This design was run with a modified .lib file in place of the original IHP SG13G2 PDK's. Gate delays, capacitances and power were changed (see the excerpt below), so these are not the results of the original IHP SG13G2. The PDK's .lef, .gds and wire RC files are unchanged.

## src/rtl/riscv_pkg.sv

```systemverilog
// Shared RV32 front-end types: the 32-bit word type, the NOP encoding,
// the fetch FSM state encoding and a word-alignment helper.
package riscv_pkg;

  typedef logic [31:0] word_t;

  localparam word_t NOP_INSTR = 32'h0000_0013;

  typedef enum logic [1:0] {
    FETCH = 2'd0,
    HOLD  = 2'd1,
    DRAIN = 2'd2
  } fetch_state_e;

  function automatic word_t align_word(input word_t addr);
    return addr & ~word_t'(32'h3);
  endfunction

endpackage

```

## src/rtl/if_output_buffer.sv

```systemverilog
// Decode-facing output register plus a one-entry hold buffer that parks a
// word accepted from memory while decode is stalled.
module if_output_buffer
  import riscv_pkg::*;
#(
  parameter word_t RESET_PC  = 32'h0000_0000,
  parameter word_t NOP_INSTR = riscv_pkg::NOP_INSTR
) (
  input  logic  clk,
  input  logic  reset,
  input  logic  load,
  input  logic  bubble,
  input  logic  store,
  input  logic  hold_release,
  input  logic  flush,
  input  word_t in_instr,
  input  word_t in_pc,
  output word_t instruction,
  output word_t pc_out,
  output logic  instr_valid
);

  word_t instr_q, instr_d;
  word_t pc_q, pc_d;
  logic  valid_q, valid_d;
  word_t buf_instr_q, buf_instr_d;
  word_t buf_pc_q, buf_pc_d;
  logic  buf_valid_q, buf_valid_d;

  always_comb begin
    instr_d     = instr_q;
    pc_d        = pc_q;
    valid_d     = valid_q;
    buf_instr_d = buf_instr_q;
    buf_pc_d    = buf_pc_q;
    buf_valid_d = buf_valid_q;
    if (flush) begin
      instr_d     = NOP_INSTR;
      valid_d     = 1'b0;
      buf_valid_d = 1'b0;
    end else begin
      if (load) begin
        instr_d = in_instr;
        pc_d    = in_pc;
        valid_d = 1'b1;
      end else if (hold_release) begin
        instr_d     = buf_instr_q;
        pc_d        = buf_pc_q;
        valid_d     = buf_valid_q;
        buf_valid_d = 1'b0;
      end else if (bubble) begin
        instr_d = NOP_INSTR;
        valid_d = 1'b0;
      end
      if (store) begin
        buf_instr_d = in_instr;
        buf_pc_d    = in_pc;
        buf_valid_d = 1'b1;
      end
    end
  end

  always_ff @(posedge clk) begin
    if (reset) begin
      instr_q     <= NOP_INSTR;
      pc_q        <= RESET_PC;
      valid_q     <= 1'b0;
      buf_valid_q <= 1'b0;
    end else begin
      instr_q     <= instr_d;
      pc_q        <= pc_d;
      valid_q     <= valid_d;
      buf_valid_q <= buf_valid_d;
    end
  end

  // Parked word and PC are qualified by buf_valid_q, so they need no reset.
  always_ff @(posedge clk) begin
    buf_instr_q <= buf_instr_d;
    buf_pc_q    <= buf_pc_d;
  end

  assign instruction = instr_q;
  assign pc_out      = pc_q;
  assign instr_valid = valid_q;

endmodule

```

## src/rtl/instruction_fetch_unit.sv

```systemverilog
// RV32 instruction fetch: PC, fetch FSM (FETCH/HOLD/DRAIN) and redirect handling.
// Define IF_FETCH_STATS_EN to add fetch_count / bubble_count statistics outputs.
module instruction_fetch_unit
  import riscv_pkg::*;
#(
  parameter word_t RESET_PC  = 32'h0000_0000,
  parameter word_t NOP_INSTR = riscv_pkg::NOP_INSTR
) (
  input  logic        clk,
  input  logic        reset,
  input  logic        stall,
  input  logic        redirect,
  input  logic [31:0] redirect_target,
  output logic        imem_read,
  output logic [31:0] imem_address,
  input  logic [31:0] imem_readdata,
  input  logic        imem_busy,
  output logic [31:0] instruction,
  output logic [31:0] pc_out,
  output logic [31:0] pc_plus_4,
  output logic        instr_valid
`ifdef IF_FETCH_STATS_EN
  ,
  output logic [31:0] fetch_count,
  output logic [31:0] bubble_count
`endif
);

  fetch_state_e state_q, state_d;
  word_t        pc_q, pc_d;
  word_t        target_q, target_d;
  word_t        redirect_pc;
  logic         accept;
  logic         out_load, out_bubble, buf_store, buf_release, out_flush;

  assign imem_read    = !reset && (state_q != HOLD);
  assign imem_address = pc_q;
  assign accept       = imem_read && !imem_busy;
  assign redirect_pc  = align_word(redirect_target);

  always_comb begin
    state_d     = state_q;
    pc_d        = pc_q;
    target_d    = target_q;
    out_load    = 1'b0;
    out_bubble  = 1'b0;
    buf_store   = 1'b0;
    buf_release = 1'b0;
    out_flush   = 1'b0;
    case (state_q)
      FETCH: begin
        if (redirect) begin
          out_flush = 1'b1;
          if (imem_busy) begin
            target_d = redirect_pc;
            state_d  = DRAIN;
          end else begin
            pc_d = redirect_pc;
          end
        end else if (accept) begin
          pc_d = pc_q + 32'd4;
          if (stall) begin
            buf_store = 1'b1;
            state_d   = HOLD;
          end else begin
            out_load = 1'b1;
          end
        end else if (!stall) begin
          out_bubble = 1'b1;
        end
      end
      HOLD: begin
        if (redirect) begin
          out_flush = 1'b1;
          pc_d      = redirect_pc;
          state_d   = FETCH;
        end else if (!stall) begin
          buf_release = 1'b1;
          state_d     = FETCH;
        end
      end
      DRAIN: begin
        // The in-flight access must finish at its original address; its data is dropped.
        out_flush = redirect;
        if (!imem_busy) begin
          pc_d    = redirect ? redirect_pc : target_q;
          state_d = FETCH;
        end else if (redirect) begin
          target_d = redirect_pc;
        end
      end
      default: state_d = FETCH;
    endcase
  end

  always_ff @(posedge clk) begin
    if (reset) begin
      state_q <= FETCH;
      pc_q    <= RESET_PC;
    end else begin
      state_q <= state_d;
      pc_q    <= pc_d;
    end
  end

  always_ff @(posedge clk) begin
    target_q <= target_d;
  end

  if_output_buffer #(
    .RESET_PC (RESET_PC),
    .NOP_INSTR(NOP_INSTR)
  ) u_out_buf (
    .clk         (clk),
    .reset       (reset),
    .load        (out_load),
    .bubble      (out_bubble),
    .store       (buf_store),
    .hold_release(buf_release),
    .flush       (out_flush),
    .in_instr    (imem_readdata),
    .in_pc       (pc_q),
    .instruction (instruction),
    .pc_out      (pc_out),
    .instr_valid (instr_valid)
  );

  assign pc_plus_4 = pc_out + 32'd4;

`ifdef IF_FETCH_STATS_EN
  logic [31:0] fetch_count_q, fetch_count_d;
  logic [31:0] bubble_count_q, bubble_count_d;

  always_comb begin
    fetch_count_d  = fetch_count_q + {31'd0, (out_load | buf_release)};
    bubble_count_d = bubble_count_q + {31'd0, !instr_valid};
  end

  always_ff @(posedge clk) begin
    if (reset) begin
      fetch_count_q  <= 32'd0;
      bubble_count_q <= 32'd0;
    end else begin
      fetch_count_q  <= fetch_count_d;
      bubble_count_q <= bubble_count_d;
    end
  end

  assign fetch_count  = fetch_count_q;
  assign bubble_count = bubble_count_q;
`endif

endmodule

```

## config.mk

```make
export PLATFORM = ihp-sg13g2
export DESIGN_NAME = instruction_fetch_unit
export DESIGN_NICKNAME = d
export VERILOG_FILES = /design/src/rtl/riscv_pkg.sv /design/src/rtl/if_output_buffer.sv /design/src/rtl/instruction_fetch_unit.sv
export SDC_FILE = /design/constraint.sdc
export NUM_CORES = 1
export LEC_CHECK = 0
export ABC_AREA = 1
export BUFFER_PORTS_ARGS = -buffer_cell sg13g2_buf_2
export CORE_MARGIN = 20
export CORE_UTILIZATION = 51
export DETAILED_ROUTE_END_ITERATION = 10
export LIB_FILES = /design/modified/sg13g2_stdcell_typ_1p20V_25C.lib
export PLACE_DENSITY = 0.84
export SLEW_MARGIN = 10
export SYNTH_ARGS = -nofsm -noshare
export SYNTH_HDL_FRONTEND = slang
export SYNTH_SLANG_ARGS = --single-unit
export TNS_END_PERCENT = 50
```

## constraint.sdc

```tcl
create_clock -name clk -period 2.28 [get_ports clk]
set_clock_uncertainty 0.1 [all_clocks]
set_input_delay 0 -clock clk [delete_from_list [all_inputs] [get_ports clk]]
set_output_delay 0 -clock clk [all_outputs]
set_load 0.1 [all_outputs]
```

## ihp-sg13g2_excerpts/config.mk

```make
# From ihp-sg13g2/config.mk (excerpt)
# A value set with ?= is a default, which the design's own settings replace.
export DONT_USE_CELLS += \
sg13g2_lgcp_1 \
sg13g2_sighold \
sg13g2_slgcp_1 \
sg13g2_dfrbp_2
export IO_PLACER_V ?= Metal2
export IO_PLACER_H ?= Metal3
export CORE_MARGIN ?= 17.5
export PLACE_DENSITY ?= 0.65
export MIN_ROUTING_LAYER    ?= Metal2
export MAX_ROUTING_LAYER    ?= Metal5
```

## ihp-sg13g2_excerpts/tech.lef

```lef
# From ihp-sg13g2/lef/sg13g2_tech.lef (excerpt)
LAYER Metal1
  TYPE ROUTING ;
  DIRECTION HORIZONTAL ;
  PITCH 0.42 ;
  WIDTH 0.16 ;
END Metal1
LAYER Metal2
  TYPE ROUTING ;
  DIRECTION VERTICAL ;
  PITCH 0.48 ;
  WIDTH 0.20 ;
END Metal2
LAYER Metal3
  TYPE ROUTING ;
  DIRECTION HORIZONTAL ;
  PITCH 0.42 ;
  WIDTH 0.20 ;
END Metal3
LAYER Metal4
  TYPE ROUTING ;
  DIRECTION VERTICAL ;
  PITCH 0.48 ;
  WIDTH 0.20 ;
END Metal4
LAYER Metal5
  TYPE ROUTING ;
  DIRECTION HORIZONTAL ;
  PITCH 0.42 ;
  WIDTH 0.20 ;
END Metal5
# From ihp-sg13g2/lef/sg13g2_stdcell.lef (excerpt)
SITE CoreSite
  CLASS CORE ;
  SIZE 0.48 BY 3.78 ;
END CoreSite
```

## ihp-sg13g2_excerpts/setRC.tcl

```tcl
# From ihp-sg13g2/setRC.tcl (excerpt)
# Resistance in kohm and capacitance in pF, per um of wire. Final timing uses extracted values instead.
set_layer_rc -layer Metal2 -resistance 2.53519E-03 -capacitance 1.69121E-04
set_layer_rc -layer Metal3 -resistance 1.54329E-03 -capacitance 1.82832E-04
set_layer_rc -layer Metal4 -resistance 6.31424E-04 -capacitance 1.66454E-04
set_layer_rc -layer Metal5 -resistance 6.84051E-04 -capacitance 8.57431E-05
set_wire_rc -signal -resistance 2.07259E-03 -capacitance 1.73072E-04
set_wire_rc -clock -resistance 2.48603E-03 -capacitance 1.44812E-04
```

## ihp-sg13g2_excerpts/modified/cells.lib

```liberty
/* modified .lib (not the original values) */
/* Excerpt of the modified library that the flow read. It holds, for a selection of cell families,
   the type with the most instances after synthesis (run 1). Some cells of the worst setup path
   after synthesis (run 1) are included. Delay tables are given for some arcs of that path, cut to
   the rows and columns near its slews and loads. The other tables are samples, cut to their first
   index points. Everything else is left out. */
/* /design/modified/sg13g2_stdcell_typ_1p20V_25C.lib (modified) */
library (sg13g2_stdcell_typ_1p20V_25C) {
  delay_model : table_lookup;
  capacitive_load_unit (1,pf);
  leakage_power_unit : "1pW";
  time_unit : "1ns";
  voltage_unit : "1V";
  nom_voltage : 1.2;
  power_lut_template (POWER_7x7ds1) {
    variable_1 : input_transition_time;
    variable_2 : total_output_net_capacitance;
  }
  lu_table_template (TIMING_DELAY_7x7ds1) {
    variable_1 : input_net_transition;
    variable_2 : total_output_net_capacitance;
  }
  power_lut_template (passive_POWER_7x1ds1) {
    variable_1 : input_transition_time;
  }
  cell (sg13g2_a21oi_1) {
    area : 9.072;
    pin (Y) {
      direction : "output";
      function : "!((A1*A2)+B1)";
      timing () {
        related_pin : "A1";
        timing_sense : negative_unate;
        timing_type : combinational;
        cell_fall (TIMING_DELAY_7x7ds1) {
          index_1 ("0.0186, 0.0966");
          index_2 ("0.001, 0.0234, 0.039");
          values ( \
            "0.0537026, 0.182617, 0.269692", \
            "0.0933403, 0.23975, 0.327612" \
          );
        }
      }
    }
    pin (A1) {
      direction : "input";
      capacitance : 0.00274267;
      rise_capacitance : 0.00271719;
      fall_capacitance : 0.00276815;
    }
    pin (A2) {
      direction : "input";
      capacitance : 0.00277504;
      rise_capacitance : 0.0028172;
      fall_capacitance : 0.00273288;
    }
    pin (B1) {
      direction : "input";
      capacitance : 0.00261924;
      rise_capacitance : 0.00268341;
      fall_capacitance : 0.00255509;
    }
  }
  cell (sg13g2_a221oi_1) {
    area : 14.5152;
    cell_leakage_power : 138.913;
    pin (Y) {
      direction : "output";
      function : "!((A1*A2)+(B1*B2)+C1)";
      internal_power () {
        related_pin : "C1";
        rise_power (POWER_7x7ds1) {
          index_1 ("0.0186, 0.0966, 0.174");
          index_2 ("0.001, 0.0234");
          values ( \
            "0.00269379, 0.00291965", \
            "0.00259022, 0.0027469", \
            "0.00268751, 0.00275048" \
          );
        }
      }
    }
    pin (A1) {
      direction : "input";
      capacitance : 0.00269956;
      rise_capacitance : 0.00267654;
      fall_capacitance : 0.00272258;
    }
    pin (A2) {
      direction : "input";
      capacitance : 0.00273225;
      rise_capacitance : 0.00277619;
      fall_capacitance : 0.00268831;
    }
    pin (B1) {
      direction : "input";
      capacitance : 0.00266132;
      rise_capacitance : 0.00265375;
      fall_capacitance : 0.00266889;
    }
    pin (B2) {
      direction : "input";
      capacitance : 0.00274874;
      rise_capacitance : 0.00280758;
      fall_capacitance : 0.00268991;
    }
    pin (C1) {
      direction : "input";
      capacitance : 0.00259887;
      rise_capacitance : 0.00266937;
      fall_capacitance : 0.00252837;
    }
  }
  cell (sg13g2_and3_1) {
    area : 12.7008;
    cell_leakage_power : 117.33;
    pin (X) {
      direction : "output";
      function : "(A*B*C)";
      timing () {
        related_pin : "A";
        timing_sense : positive_unate;
        timing_type : combinational;
        cell_rise (TIMING_DELAY_7x7ds1) {
          index_1 ("0.0966, 0.174");
          index_2 ("0.001, 0.0234, 0.039");
          values ( \
            "0.08519, 0.138473, 0.169448", \
            "0.101394, 0.155751, 0.186742" \
          );
        }
      }
    }
    pin (A) {
      direction : "input";
      capacitance : 0.00243429;
      rise_capacitance : 0.00242746;
      fall_capacitance : 0.00244112;
    }
    pin (B) {
      direction : "input";
      capacitance : 0.00241383;
      rise_capacitance : 0.00245427;
      fall_capacitance : 0.0023734;
    }
    pin (C) {
      direction : "input";
      capacitance : 0.00242158;
      rise_capacitance : 0.00247355;
      fall_capacitance : 0.00236962;
    }
  }
  cell (sg13g2_buf_1) {
    area : 7.2576;
    cell_leakage_power : 70.6029;
    pin (X) {
      direction : "output";
      function : "A";
    }
    pin (A) {
      direction : "input";
      capacitance : 0.00181071;
      rise_capacitance : 0.00183418;
      fall_capacitance : 0.00178724;
    }
  }
  cell (sg13g2_buf_8) {
    area : 23.5872;
    pin (X) {
      direction : "output";
      function : "A";
      timing () {
        related_pin : "A";
        timing_sense : positive_unate;
        timing_type : combinational;
        cell_rise (TIMING_DELAY_7x7ds1) {
          index_1 ("0.0186, 0.0966");
          index_2 ("0.001, 0.1872");
          values ( \
            "0.0692793, 0.159602", \
            "0.116161, 0.207942" \
          );
        }
      }
    }
    pin (A) {
      direction : "input";
      capacitance : 0.00685262;
      rise_capacitance : 0.00696708;
      fall_capacitance : 0.00673818;
    }
  }
  cell (sg13g2_dfrbpq_1) {
    area : 48.9888;
    cell_leakage_power : 362.466;
    pin (Q) {
      direction : "output";
      function : "IQ";
      timing () {
        related_pin : "CLK";
        timing_sense : non_unate;
        timing_type : rising_edge;
        cell_rise (TIMING_DELAY_7x7ds1) {
          index_1 ("0.0186, 0.0966");
          index_2 ("0.108, 0.18");
          values ( \
            "0.387841, 0.557142", \
            "0.420127, 0.589535" \
          );
        }
      }
    }
    pin (CLK) {
      direction : "input";
      capacitance : 0.00307434;
      rise_capacitance : 0.00329598;
      fall_capacitance : 0.00281577;
      internal_power () {
        rise_power (passive_POWER_7x1ds1) {
          index_1 ("0.0186, 0.0966");
          values ( \
            "0.00718042, 0.00692933" \
          );
        }
      }
    }
    pin (D) {
      direction : "input";
      capacitance : 0.00157578;
      rise_capacitance : 0.00156458;
      fall_capacitance : 0.00158699;
    }
    pin (RESET_B) {
      direction : "input";
      capacitance : 0.00564619;
      rise_capacitance : 0.00565721;
      fall_capacitance : 0.005637;
    }
    ff (IQ,IQN) {
      clear : "RESET_B'";
      clocked_on : "CLK";
      next_state : "D";
    }
  }
  cell (sg13g2_inv_1) {
    area : 5.4432;
    cell_leakage_power : 60.4831;
    pin (Y) {
      direction : "output";
      function : "!(A)";
      timing () {
        related_pin : "A";
        timing_sense : negative_unate;
        timing_type : combinational;
        cell_rise (TIMING_DELAY_7x7ds1) {
          index_1 ("0.0186, 0.0966");
          index_2 ("0.001, 0.0234");
          values ( \
            "0.0215929, 0.0891417", \
            "0.0418251, 0.133748" \
          );
        }
      }
    }
    pin (A) {
      direction : "input";
      capacitance : 0.00226529;
      rise_capacitance : 0.00230617;
      fall_capacitance : 0.00222441;
    }
  }
  cell (sg13g2_mux2_1) {
    area : 18.144;
    cell_leakage_power : 150.267;
    pin (X) {
      direction : "output";
      function : "(!S*A0)+(S*A1)";
      timing () {
        related_pin : "A0";
        timing_sense : positive_unate;
        timing_type : combinational;
        cell_rise (TIMING_DELAY_7x7ds1) {
          index_1 ("0.0186, 0.0966, 0.174");
          index_2 ("0.001, 0.0234");
          values ( \
            "0.0816506, 0.154637", \
            "0.118354, 0.191684", \
            "0.14333, 0.217583" \
          );
        }
      }
    }
    pin (A0) {
      direction : "input";
      capacitance : 0.00322544;
      rise_capacitance : 0.00327469;
      fall_capacitance : 0.00317617;
    }
    pin (A1) {
      direction : "input";
      capacitance : 0.00334615;
      rise_capacitance : 0.0033952;
      fall_capacitance : 0.00329709;
    }
    pin (S) {
      direction : "input";
      capacitance : 0.00585836;
      rise_capacitance : 0.00591204;
      fall_capacitance : 0.00580467;
    }
  }
  cell (sg13g2_nand2_1) {
    area : 7.2576;
    cell_leakage_power : 69.0588;
    pin (Y) {
      direction : "output";
      function : "!(A*B)";
    }
    pin (A) {
      direction : "input";
      capacitance : 0.00346312;
      rise_capacitance : 0.00351317;
      fall_capacitance : 0.00341306;
    }
    pin (B) {
      direction : "input";
      capacitance : 0.00357374;
      rise_capacitance : 0.00371524;
      fall_capacitance : 0.00343224;
    }
  }
  cell (sg13g2_nand3_1) {
    area : 9.072;
    pin (Y) {
      direction : "output";
      function : "!(A*B*C)";
      timing () {
        related_pin : "A";
        timing_sense : negative_unate;
        timing_type : combinational;
        cell_fall (TIMING_DELAY_7x7ds1) {
          index_1 ("0.0186, 0.0966");
          index_2 ("0.001, 0.0234, 0.039");
          values ( \
            "0.047444, 0.194662, 0.29517", \
            "0.0749742, 0.234447, 0.335528" \
          );
        }
      }
    }
    pin (A) {
      direction : "input";
      capacitance : 0.00345572;
      rise_capacitance : 0.00349889;
      fall_capacitance : 0.00341256;
    }
    pin (B) {
      direction : "input";
      capacitance : 0.00361139;
      rise_capacitance : 0.00373789;
      fall_capacitance : 0.00348488;
    }
    pin (C) {
      direction : "input";
      capacitance : 0.003575;
      rise_capacitance : 0.0037203;
      fall_capacitance : 0.00342971;
    }
  }
  cell (sg13g2_nor2_1) {
    area : 7.2576;
    cell_leakage_power : 48.0956;
    pin (Y) {
      direction : "output";
      function : "!(A+B)";
    }
    pin (A) {
      direction : "input";
      capacitance : 0.00270621;
      rise_capacitance : 0.00268084;
      fall_capacitance : 0.00273157;
    }
    pin (B) {
      direction : "input";
      capacitance : 0.00259796;
      rise_capacitance : 0.00266357;
      fall_capacitance : 0.00253235;
    }
  }
  cell (sg13g2_nor3_2) {
    area : 16.3296;
    pin (Y) {
      direction : "output";
      function : "!(A+B+C)";
      timing () {
        related_pin : "C";
        timing_sense : negative_unate;
        timing_type : combinational;
        cell_rise (TIMING_DELAY_7x7ds1) {
          index_1 ("0.0966, 0.174");
          index_2 ("0.001, 0.0468");
          values ( \
            "0.0709179, 0.288496", \
            "0.0854669, 0.319717" \
          );
        }
      }
    }
    pin (A) {
      direction : "input";
      capacitance : 0.00512612;
      rise_capacitance : 0.00506758;
      fall_capacitance : 0.00518467;
    }
    pin (B) {
      direction : "input";
      capacitance : 0.0051191;
      rise_capacitance : 0.00511763;
      fall_capacitance : 0.00512056;
    }
    pin (C) {
      direction : "input";
      capacitance : 0.00495895;
      rise_capacitance : 0.0051114;
      fall_capacitance : 0.00480648;
    }
  }
  cell (sg13g2_o21ai_1) {
    area : 9.072;
    cell_leakage_power : 93.7136;
    pin (Y) {
      direction : "output";
      function : "!((A1+A2)*B1)";
      timing () {
        related_pin : "A1";
        timing_sense : negative_unate;
        timing_type : combinational;
        cell_rise (TIMING_DELAY_7x7ds1) {
          index_1 ("0.0186, 0.0966, 0.174");
          index_2 ("0.001, 0.0234, 0.039");
          values ( \
            "0.0715204, 0.239281, 0.354153", \
            "0.102023, 0.273954, 0.389129", \
            "0.121856, 0.303629, 0.419225" \
          );
        }
      }
      internal_power () {
        related_pin : "B1";
        rise_power (POWER_7x7ds1) {
          index_1 ("0.0186, 0.0966");
          index_2 ("0.001, 0.0234, 0.039");
          values ( \
            "0.00177792, 0.00231708, 0.00230907", \
            "0.00161691, 0.00206929, 0.0021102" \
          );
        }
      }
    }
    pin (A1) {
      direction : "input";
      capacitance : 0.00316926;
      rise_capacitance : 0.00325633;
      fall_capacitance : 0.00308218;
    }
    pin (A2) {
      direction : "input";
      capacitance : 0.00314016;
      rise_capacitance : 0.00331589;
      fall_capacitance : 0.00296444;
    }
    pin (B1) {
      direction : "input";
      capacitance : 0.00301705;
      rise_capacitance : 0.00310164;
      fall_capacitance : 0.00293246;
    }
  }
  cell (sg13g2_tiehi) {
    area : 7.2576;
    cell_leakage_power : 29.033;
    pin (L_HI) {
      direction : "output";
      function : "1";
    }
  }
  cell (sg13g2_xnor2_1) {
    area : 14.5152;
    cell_leakage_power : 114.913;
    pin (Y) {
      direction : "output";
      function : "!(A^B)";
      timing () {
        related_pin : "A";
        timing_sense : non_unate;
        timing_type : combinational;
        cell_rise (TIMING_DELAY_7x7ds1) {
          index_1 ("0.0186, 0.0966");
          index_2 ("0.001, 0.0234");
          values ( \
            "0.0456927, 0.156589", \
            "0.0688278, 0.18361" \
          );
        }
      }
    }
    pin (A) {
      direction : "input";
      capacitance : 0.00618397;
      rise_capacitance : 0.00622048;
      fall_capacitance : 0.00614746;
    }
    pin (B) {
      direction : "input";
      capacitance : 0.00559714;
      rise_capacitance : 0.00562057;
      fall_capacitance : 0.00557371;
    }
  }
}
```

# results with the modified .lib
## After elaboration in Yosys (flattened, before gate mapping)

Index checks and enable logic that the tools add are counted.

- Flip-flop bits (word level): 196
- Bits in latches: 0
- Bits in writable memories: 0
- Memory bits (read-only): 0
- Input bits: 69
- Output and inout bits: 130
- Logic and storage cells: 89
- Memories kept: 0

- Add/sub/neg operators: 2
- Multipliers: 0
- Div/mod/pow operators: 0
- $lt $le $gt $ge: 0
- Equality and inequality tests: 14
- Shifts and indexed selects: 0
- Muxes and demuxes: 45
- Bitwise operators: 1
- Reduce and logical (&&, ||, !) cells: 18

Operators by type and width:

| cell | number |
|---|---|
| 2-to-1 mux 32 bit | 14 |
| one-hot mux 32 bit (3 select lines) | 1 |
| adder 32 x 3 -> 32 bit, second input constant | 2 |
| one-hot mux 32 bit (2 select lines) | 1 |
| 2-to-1 mux 1 bit | 20 |
| inequality test 3 bit, second input constant | 5 |
| 2-to-1 mux 2 bit | 7 |
| inequality test 2 bit, second input constant | 5 |
| AND reduction 5 bit | 2 |
| one-hot mux 2 bit (3 select lines) | 1 |
| AND reduction 2 bit | 3 |
| nonzero test 2 bit | 3 |
| nonzero test 3 bit | 2 |
| inequality test 2 x 1 -> 1 bit, second input constant | 2 |
| AND reduction 4 bit | 1 |
| OR reduction 2 bit | 2 |
| equality test 2 x 1 -> 1 bit, second input constant | 1 |
| equality test 2 bit, second input constant | 1 |
| logical AND 1 bit | 2 |
| zero test 1 bit | 2 |
| zero test 2 bit | 1 |
| one-hot mux 1 bit (2 select lines) | 1 |
| inverter 1 bit | 1 |

## Depth between registers and ports, before layout

Gate-level depths: netlist (run 1).

- Depth in word-level cells: 9
- Mapped depth: 27
- Mapped depth without buffers: 25

## Hierarchy

From an unflattened synthesis (run 1), not the netlist that was laid out.

- Cells, all modules: 1430
- Area, all modules: 20384.3 sq um

Modules (own cells, without submodules):

| module | times used | cells an instance | area an instance (sq um) | sequential area each (sq um) |
|---|---|---|---|---|
| if_output_buffer | 1 | 780 | 12040.4 | 6368.5 |
| instruction_fetch_unit | 1 | 650 | 8343.9 | 3233.3 |

## Worst setup path after synthesis (run 1)

Ideal clock, no wire load.

- Path kind: register to output
- From: register u_out_buf.pc_q[2] (netlist: u_out_buf.pc_out[2])
- To: output port pc_plus_4[30]
- Arrival time: 3485 ps
- Required time: 2180 ps
- Path slack: -1305 ps
- Stages on the path, launching flop included: 28
- Path buffers: 2
- Cell sequence: dfrbpq_1 buf_16 nand3_1 nor2b_2 nand2_2 nor2b_2 nand2_2 nor2b_2 nand2_2 nor2b_2 nand2_2 nor2b_2 nand2_2 nor2b_2 nand2_2 nor2b_2 nand2_2 nor2b_2 nand2_2 nor2b_2 nand2_2 nor2b_2 nand2_2 nor3_2 and3_1 buf_8 a21oi_1 nor2b_1

- Cells in the longest elaborated chain, start to end: 1

RTL lines:

| what | line | source |
|---|---|---|
| start, declared | if_output_buffer.sv:24 | `word_t pc_q, pc_d;` |
| start signal, assigned | if_output_buffer.sv:71 | `pc_q <= pc_d;` |
| adder 32 x 3 -> 32 bit | instruction_fetch_unit.sv:128 | `assign pc_plus_4 = pc_out + 32'd4;` |
| end, declared | instruction_fetch_unit.sv:20 | `output logic [31:0] pc_plus_4,` |

No other way between the ends.

## Worst setup path in the final report (run 1)

- From: register u_out_buf.pc_q[2] (netlist: u_out_buf.pc_out[2])
- To: output port pc_plus_4[31]

Same word-level chain as after synthesis.

## The excerpt's cells in the synthesized netlist (run 1)

Cells by type:

| cell type | number | total area (sq um) |
|---|---|---|
| dfrbpq_1 | 196 | 9601.8 |
| nor2_1 | 141 | 1023.3 |
| o21ai_1 | 135 | 1224.7 |
| nand2_1 | 133 | 965.3 |
| inv_1 | 119 | 647.7 |
| buf_1 | 92 | 667.7 |
| a221oi_1 | 76 | 1103.2 |
| a21oi_1 | 53 | 480.8 |
| and3_1 | 15 | 190.5 |
| xnor2_1 | 14 | 203.2 |
| nand3_1 | 5 | 45.4 |
| mux2_1 | 4 | 72.6 |
| buf_8 | 3 | 70.8 |
| nor3_2 | 1 | 16.3 |
| tiehi | 1 | 7.3 |
| other types (11) | 158 | 1758.5 |
| all cells | 1146 | 18079.0 |

## Slew, load and delay along the worst setup path after synthesis (run 1)

Ideal clock, no wire load.

- Path kind: register to output
- Clock arrival at the launching flip-flop: 0.0000 ns

Arc by arc:

| cell type | arc | transitions | slew at the input (ns) | fanout | load capacitance (pF) | arc delay (ns) |
|---|---|---|---|---|---|---|
| dfrbpq_1 | CLK->Q | rise->rise | 0.0000 | 2 | 0.1139 | 0.3939 |
| buf_16 | A->X | rise->rise | 0.3960 | 5 | 0.0186 | 0.2082 |
| nand3_1 | A->Y | rise->fall | 0.0450 | 3 | 0.0125 | 0.1343 |
| nor2b_2 | A->Y | fall->rise | 0.1700 | 2 | 0.0126 | 0.1069 |
| nand2_2 | A->Y | rise->fall | 0.0940 | 2 | 0.0105 | 0.0787 |
| nor2b_2 | A->Y | fall->rise | 0.0953 | 2 | 0.0126 | 0.0908 |
| nand2_2 | A->Y | rise->fall | 0.0829 | 2 | 0.0105 | 0.0749 |
| nor2b_2 | A->Y | fall->rise | 0.0953 | 2 | 0.0126 | 0.0908 |
| nand2_2 | A->Y | rise->fall | 0.0829 | 2 | 0.0105 | 0.0749 |
| nor2b_2 | A->Y | fall->rise | 0.0953 | 2 | 0.0126 | 0.0908 |
| nand2_2 | A->Y | rise->fall | 0.0829 | 2 | 0.0105 | 0.0749 |
| nor2b_2 | A->Y | fall->rise | 0.0953 | 2 | 0.0126 | 0.0908 |
| (+4 left out) | -- | -- | -- | -- | -- | -- |
| nand2_2 | A->Y | rise->fall | 0.0829 | 2 | 0.0105 | 0.0749 |
| nor2b_2 | A->Y | fall->rise | 0.0953 | 2 | 0.0126 | 0.0908 |
| nand2_2 | A->Y | rise->fall | 0.0829 | 2 | 0.0105 | 0.0749 |
| nor2b_2 | A->Y | fall->rise | 0.0953 | 2 | 0.0126 | 0.0908 |
| nand2_2 | A->Y | rise->fall | 0.0829 | 2 | 0.0105 | 0.0749 |
| nor2b_2 | A->Y | fall->rise | 0.0953 | 2 | 0.0126 | 0.0908 |
| nand2_2 | A->Y | rise->fall | 0.0829 | 3 | 0.0133 | 0.0828 |
| nor3_2 | C->Y | fall->rise | 0.1046 | 4 | 0.0136 | 0.1325 |
| and3_1 | A->X | rise->rise | 0.1330 | 1 | 0.0070 | 0.1071 |
| buf_8 | A->X | rise->rise | 0.0389 | 4 | 0.0146 | 0.0881 |
| a21oi_1 | A1->Y | rise->fall | 0.0271 | 1 | 0.0025 | 0.0670 |
| nor2b_1 | A->Y | fall->rise | 0.1201 | 1 | 0.1000 | 0.6689 |

- Arrival time: 3.4849 ns
- Required time: 2.1800 ns
- Path slack: -1.3049 ns

# results with the modified .lib
==> qor.yml, run 1 <==
relSlewSlack_pct: 85.1
hold_ws_ns: 0.129
synth_seq_area_share_pct: 53.1
vdd_drop_max_v: 0.00532
whs_endpoint: "target_q[26]"
drv_fanout: 1
fillCellCount: 1553
r2r_end: "imem_address[29]"
start_util_pct: 52.0
multi_input_area_um2: 7060
synthCells: 1146
ys.warnings.count: 1
synth_seq_cells: 196
power_switching_mw: 1.94
numCtsBuffers: 49
finalHoldViolCount: 0
fp.dieW_um: 228
p_seq_share_pct: 46.3
num_antenna_cells: 0
end_kind: "output pin"
drive_gt1_share_pct: 17.4
rrSetupSlack_ns: 0.15
portBuffers: 196
max_stage_delay_ns: 0.16
drtPass1Iterations: 5
grt_setup_unrepaired: "true"
clkTransAtPathRegs_ns: 0.04
cts.sinks: 196
combinationalPowerShare_pct: 14.5
slowest_stage: "dfrbpq_2"
final_cell_mix: "buf_2, tiehi, dfrbpq_1"
ant_nets: 0
cts_tree: "built"
root_buffer: "buf_8"
power.share.clock_pct: 39.2
die_h_um: 228
antenna_found_initial: 0
wl_per_cell_um: 24.6
gp_congestion: 0.524
r2r_cells: 19
power_density_nw_per_um2: 307
n_tap_cell: 0
grt_pass1_wl_mm: 65.0
final_common_cell: "buf_2"
report.final.slew_viol_count: 0
grt_pass1_vias: 9853
hpwl_mm: 32.3
h-tree-depth: 5
min_path_cells: 4
worstSetupPathType: "reg2out"
ctsLongestPathBuffers: 3
synth_area_um2: 18100
viasPerCell: 5.53
violations: "fanout limit, setup timing"
grt_max_degree: 17
hp-start: "redirect_target[26]"
core_um2: 34800
finalCritPeriodShare_pct: 127
first_iter_violations: 497
period_needed_ns: 2.90
swShare_pct: 25.5
setup_violations: 12
clock_latency_ns: 0.44
dieArea_um2: 52100
status: "finished, violations left"
place_ws_ns: -0.325
tightest_slew_ns: 0.375
vias: 9623
required_ns: 2.18
area_delta_synth_final_pct: 37.0
power_mw: 7.61
rows: 49
fmax_mhz: 345
synth_cell_types: 26
final_nets: 1802
regArea_um2: 9610
setup_ws_ns: -0.621
cp.arrival_ns: 2.80
crit_fanout: 4
intPower_mw: 5.67
timing.setup.tns_ns: -5.12
io_pins: 199
globalRouteOverflowTotal: 0
groute.usage.overall_pct: 10.7
syn_area_per_cell_um2: 15.8
p_leak_nw: 468
r2r_start: "imem_address[2]"
route.detailed.drc: 0
wirelength_mm: 42.8
maxCapViolCount: 0
hp-class: "in2reg"
startpoint_type: "flip-flop"
==> metrics by stage <==
stage | cell area [µm²] | std cells | utilization [%]
final | 24800 | 1739 | 71.3
after detailed placement | 21600 | 1587 | 62.1
after global placement | 21600 | 1587 | 62.1
after global routing | 24800 | 1739 | 71.3
after floorplan | 19600 | 1341 | -
after CTS | 24700 | 1738 | 71.0
==> worst max path at each step <==
stage	start	end	slack (ns)	depth (start not counted)
after detailed placement	u_out_buf.pc_out[4]	pc_plus_4[30]	-0.33	26
after floorplan	u_out_buf.pc_out[3]	pc_plus_4[31]	-1.06	27
after global routing	u_out_buf.pc_out[4]	pc_plus_4[31]	-0.88	26
after global placement	u_out_buf.pc_out[4]	pc_plus_4[31]	-0.16	26
final	u_out_buf.pc_out[2]	pc_plus_4[31]	-0.62	26
after CTS	u_out_buf.pc_out[3]	pc_plus_4[30]	-0.58	26
==> power by group through the flow <==
stage	Combinational [mW]	Sequential, mW	Clock (mW)
after floorplan	0.497	3.75	0
after global placement	0.971	3.53	0
after detailed placement	0.999	3.55	0
after CTS	1.09	3.52	3.00
after global routing	1.21	3.55	3.15
final	1.11	3.53	2.98
==> cells by family after synthesis <==
kind of cell	Yosys count	share of synthesized area, %
AOI/OAI and AO/OA	327	19.6
xor gates and xnor gates	27	2.17
buffers and inverters	215	7.92
DFF	196	53.1
muxes	4	0.401
other	1	0.0401
and+or+nand+nor	376	16.8
==> sequential cells by signal, summed over array words and instances (netlist names) <==
register               count
state_q                    2
u_out_buf.buf_instr_q     32
u_out_buf.instruction     32
target_q                  32
u_out_buf.buf_pc_q        32
u_out_buf.buf_valid_q      1
u_out_buf.instr_valid      1
imem_address              32
u_out_buf.pc_out          32
==> final cells by class <==
class / count / share of cell area, %
multi-input combinational: 734 / 28.5
inverter: 119 / 2.63
timing repair buffer: 437 / 17.9
clock buffer: 57 / 6.42
tie: 196 / 5.74
sequential: 196 / 38.8
==> synth_stat cells <==
master / instances / area, µm²
and3_1: 15 / 191
mux2_1: 4 / 72.6
buf_16: 1 / 45.4
nor3_2: 1 / 16.3
nor2b_2: 10 / 127
a22oi_1: 39 / 423
tiehi: 1 / 7.26
nand2_1: 133 / 965
a221oi_1: 76 / 1100
nand2_2: 10 / 109
dfrbpq_1: 196 / 9600
inv_1: 119 / 648
nand3_1: 5 / 45.4
a21o_1: 24 / 305
nor3_1: 33 / 299
o21ai_1: 135 / 1220
buf_1: 92 / 668
a21oi_1: 53 / 481
and2_1: 12 / 109
buf_8: 3 / 70.8
xor2_1: 13 / 189
and4_1: 1 / 14.5
xnor2_1: 14 / 203
nor2b_1: 14 / 127
nor2_1: 141 / 1020
nand4_1: 1 / 10.9
==> layer usage <==
layer	track usage (%)	up-vias	wire length (µm)
Metal5	0	-	0
Metal3	17.0	249	19000
Metal1	-	5034	-
Metal4	0.314	0	1680
Metal2	26.3	4340	22100
==> worst max-delay path, delay by kind of cell (launching register included) <==
family	cells	cell delay, ns
simple gates	24	1.93
flops	1	0.16
buf+inv	1	0.16
xor+xnor	1	0.12
==> timing repair <==
action / 4_1_cts / 5_1_grt
setup buffers: 22 / 11
hold buffers: 72 / 0
pin swaps: 2 / 4
setup endpoints to repair: 14 / 19
endpoints found under the hold margin: 137 / 0
gates resized for setup: 25 / 18
(Power assumes the default switching activity.)
==> run 2, diff against run 1 <==
--- a/config.mk
+++ b/config.mk
@@ -9,8 +9,9 @@
 export BUFFER_PORTS_ARGS = -buffer_cell sg13g2_buf_2
 export CORE_MARGIN = 20
-export CORE_UTILIZATION = 51
+export CORE_UTILIZATION = 52
+export CTS_BUF_LIST = sg13g2_buf_4
 export DETAILED_ROUTE_END_ITERATION = 10
 export LIB_FILES = /design/modified/sg13g2_stdcell_typ_1p20V_25C.lib
-export PLACE_DENSITY = 0.84
+export PLACE_DENSITY = 0.85
 export SLEW_MARGIN = 10
 export SYNTH_ARGS = -nofsm -noshare
--- a/constraint.sdc
+++ b/constraint.sdc
@@ -3,3 +3,3 @@
 set_input_delay 0 -clock clk [delete_from_list [all_inputs] [get_ports clk]]
 set_output_delay 0 -clock clk [all_outputs]
-set_load 0.1 [all_outputs]
+set_load 0.05 [all_outputs]
# results with the modified .lib
==> run 2 against run 1 <==
- the flow still finishes with violations (fanout limit, setup timing)
- utilization is 0.31 points lower
- via count is 0.36% higher
- non-clock buffer count down 3
- worst setup slack got worse by 0.13 ns
- critical path depth did not move
- hold slack got worse by 0.054 ns
- final cell count is 0.29% lower
- sequential cell count is the same
- wire length rose by 1.7%
==> qor.yml, run 2 (synthesis gave the netlist of run 1 again) <==
r2r_cells: 18  # -1
violations: "fanout limit, setup timing"
timing.setup.tns_ns: -6.33  # -1.21 ns
final_cell_mix: "tiehi, buf_2, dfrbpq_1"
io_pins: 199  # unchanged
core_um2: 33800  # -2.8%
finalCritPeriodShare_pct: 133  # +5.5 points
period_needed_ns: 3.03  # +0.126 ns
cpLargestDelayFamily: "simple AND/OR/NAND/NOR gates"
rows: 48  # -2.0%
clock_latency_ns: 0.50  # +0.06 ns
hp-class: "in2reg"
wl_per_cell_um: 25.1  # +2.0%
setup_violations: 13  # +1
first_iter_violations: 554  # +11%
final_util_pct: 70.9  # -0.31 points
critical_path_depth: 26  # unchanged
portBuffers: 196  # unchanged
required_ns: 2.18  # about the same
startpoint_type: "flip-flop"
clkTransAtPathRegs_ns: 0.06  # +0.02 ns
cp.arrival_ns: 2.93  # +0.13 ns
dpl_cell_area_um2: 21500  # -0.41%
status: "finished, violations left"
numCtsBuffers: 49  # unchanged
cts_tree: "built"
viasPerCell: 5.57  # +0.65%
h-tree-depth: 5  # unchanged
relSlewSlack_pct: 87.0  # +2.0 points
grt_pass1_vias: 9836  # -0.17%
r2r_start: "imem_address[2]"
critPathLaunch: "u_out_buf.pc_out[2]"
setup_ws_ns: -0.747  # -0.126 ns
wirelength_mm: 43.5  # +1.7%
hp-start: "imem_readdata[7]"
route.detailed.drc: 0  # unchanged
p_leak_nw: 444  # -5.0%
power_mw: 6.05  # -20%
vias: 9658  # +0.36%
num_antenna_cells: 0  # unchanged
ctsLongestPathBuffers: 3  # unchanged
slowest_stage: "dfrbpq_2"
final_common_cell: "tiehi"
grt_pass1_wl_mm: 65.8  # +1.2%
fmax_mhz: 330  # -4.2%
tightest_slew_ns: 0.325  # -0.0499 ns
drive_gt1_share_pct: 17.5  # +0.17 points
dieArea_um2: 51300  # -1.6%
grt_setup_unrepaired: "true"
finalHoldViolCount: 0  # unchanged
crit_end: "pc_plus_4[31]"
root_buffer: "buf_4"
report.final.slew_viol_count: 0  # unchanged
post-route-cell-area_um2: 24000  # -3.2%
groute.usage.overall_pct: 11.0  # +0.34 points
area_delta_synth_final_pct: 32.6
r2r_end: "imem_address[30]"
crit_fanout: 3  # -1
maxCapViolCount: 0  # unchanged
fp.dieW_um: 226  # -0.80%
power_density_nw_per_um2: 253  # -18%
path_buf_inv: 1  # unchanged
die_h_um: 226  # -0.80%
worstSetupPathType: "reg2out"
drtPass1Iterations: 5  # unchanged
globalRouteOverflowTotal: 0  # unchanged
end_kind: "output pin"
vdd_drop_max_v: 0.00561  # +5.5%
final_nets: 1799  # -0.17%
ant_nets: 0  # unchanged
hold_ws_ns: 0.0750  # -0.0541 ns
gp_congestion: 0.562  # +7.3%
start_util_pct: 53.5  # +1.5 points
grt_max_degree: 17  # unchanged
drv_fanout: 1  # unchanged
n_tap_cell: 0  # unchanged
hpwl_mm: 32.4  # +0.15%
antenna_found_initial: 0  # unchanged
cts.sinks: 196  # unchanged
fillCellCount: 1550  # -0.19%
rrSetupSlack_ns: 0.16  # about the same
max_stage_delay_ns: 0.17  # about the same
==> run 2: how the worst min path moves through the flow <==
stage | endpoint | slack (ns) | depth (start not counted)
global route | u_out_buf.buf_instr_q[7] | 0.01 | 4
floorplan | target_q[24] | -0.0009 | 2
CTS | u_out_buf.buf_instr_q[9] | 0.04 | 4
finish | u_out_buf.buf_instr_q[7] | 0.08 | 4
global placement | u_out_buf.buf_instr_q[6] | 0.09 | 3
detailed placement | u_out_buf.buf_instr_q[5] | 0.1 | 3
==> run 2: routing by layer <==
metal | up-vias | wire length [µm] | GRT usage [%]
Metal5 | - | 30 | 0
Metal4 | 2 | 2010 | 0.711
Metal1 | 5016 | - | -
Metal3 | 279 | 19000 | 17.1
Metal2 | 4361 | 22500 | 27.4
==> run 2: cell type report <==
type	instances	area, µm²	share of cell area [%]
clock buffers	53	769	3.21
clock inverters	2	10.9	0.0454
inverters	119	648	2.70
multi-input cells	734	7080	29.5
flip-flops and latches	196	9610	40.1
tie cells	196	1420	5.93
repair buffers	434	4430	18.5
==> run 2: what timing repair did <==
action / CTS / global route
cloned: 0 / 0
endpoints found under the hold margin: 135 / 0
endpoints found under the setup margin: 14 / 72
pin swaps: 2 / 3
setup buffers: 41 / 12
gates resized for setup: 28 / 40
hold buffers: 70 / 0
==> run 2: through the flow <==
stage / setup slack (ns) / std cells
2_1_floorplan: -0.636 / 1341
3_3_place_gp: -0.0483 / 1579
3_5_place_dp: -0.168 / 1579
4_1_cts: -0.602 / 1745
5_1_grt: -1.01 / 1734
6_report: -0.747 / 1734
==> run 2: power breakdown <==
| group | internal, mW | total, mW | switching (mW) |
|---|---|---|---|
| combinational | 0.342 | 0.951 | 0.609 |
| clock | 0.768 | 1.60 | 0.834 |
| sequential | 3.35 | 3.50 | 0.150 |
==> run 2: worst register-to-register path: stages, from the launching register on <==
cell,delay [ns]
dfrbpq_2,0.19
and3_2,0.12
and3_1,0.10
and3_1,0.10
and3_1,0.11
and3_1,0.10
and3_1,0.10
and3_1,0.11
and3_1,0.10
and3_2,0.11
and3_1,0.11
and3_2,0.11
and3_2,0.12
a21oi_2,0.09
nor3_2,0.10
nor2_1,0.05
nor2_1,0.08
nor2_1,0.05
nor2_1,0.05
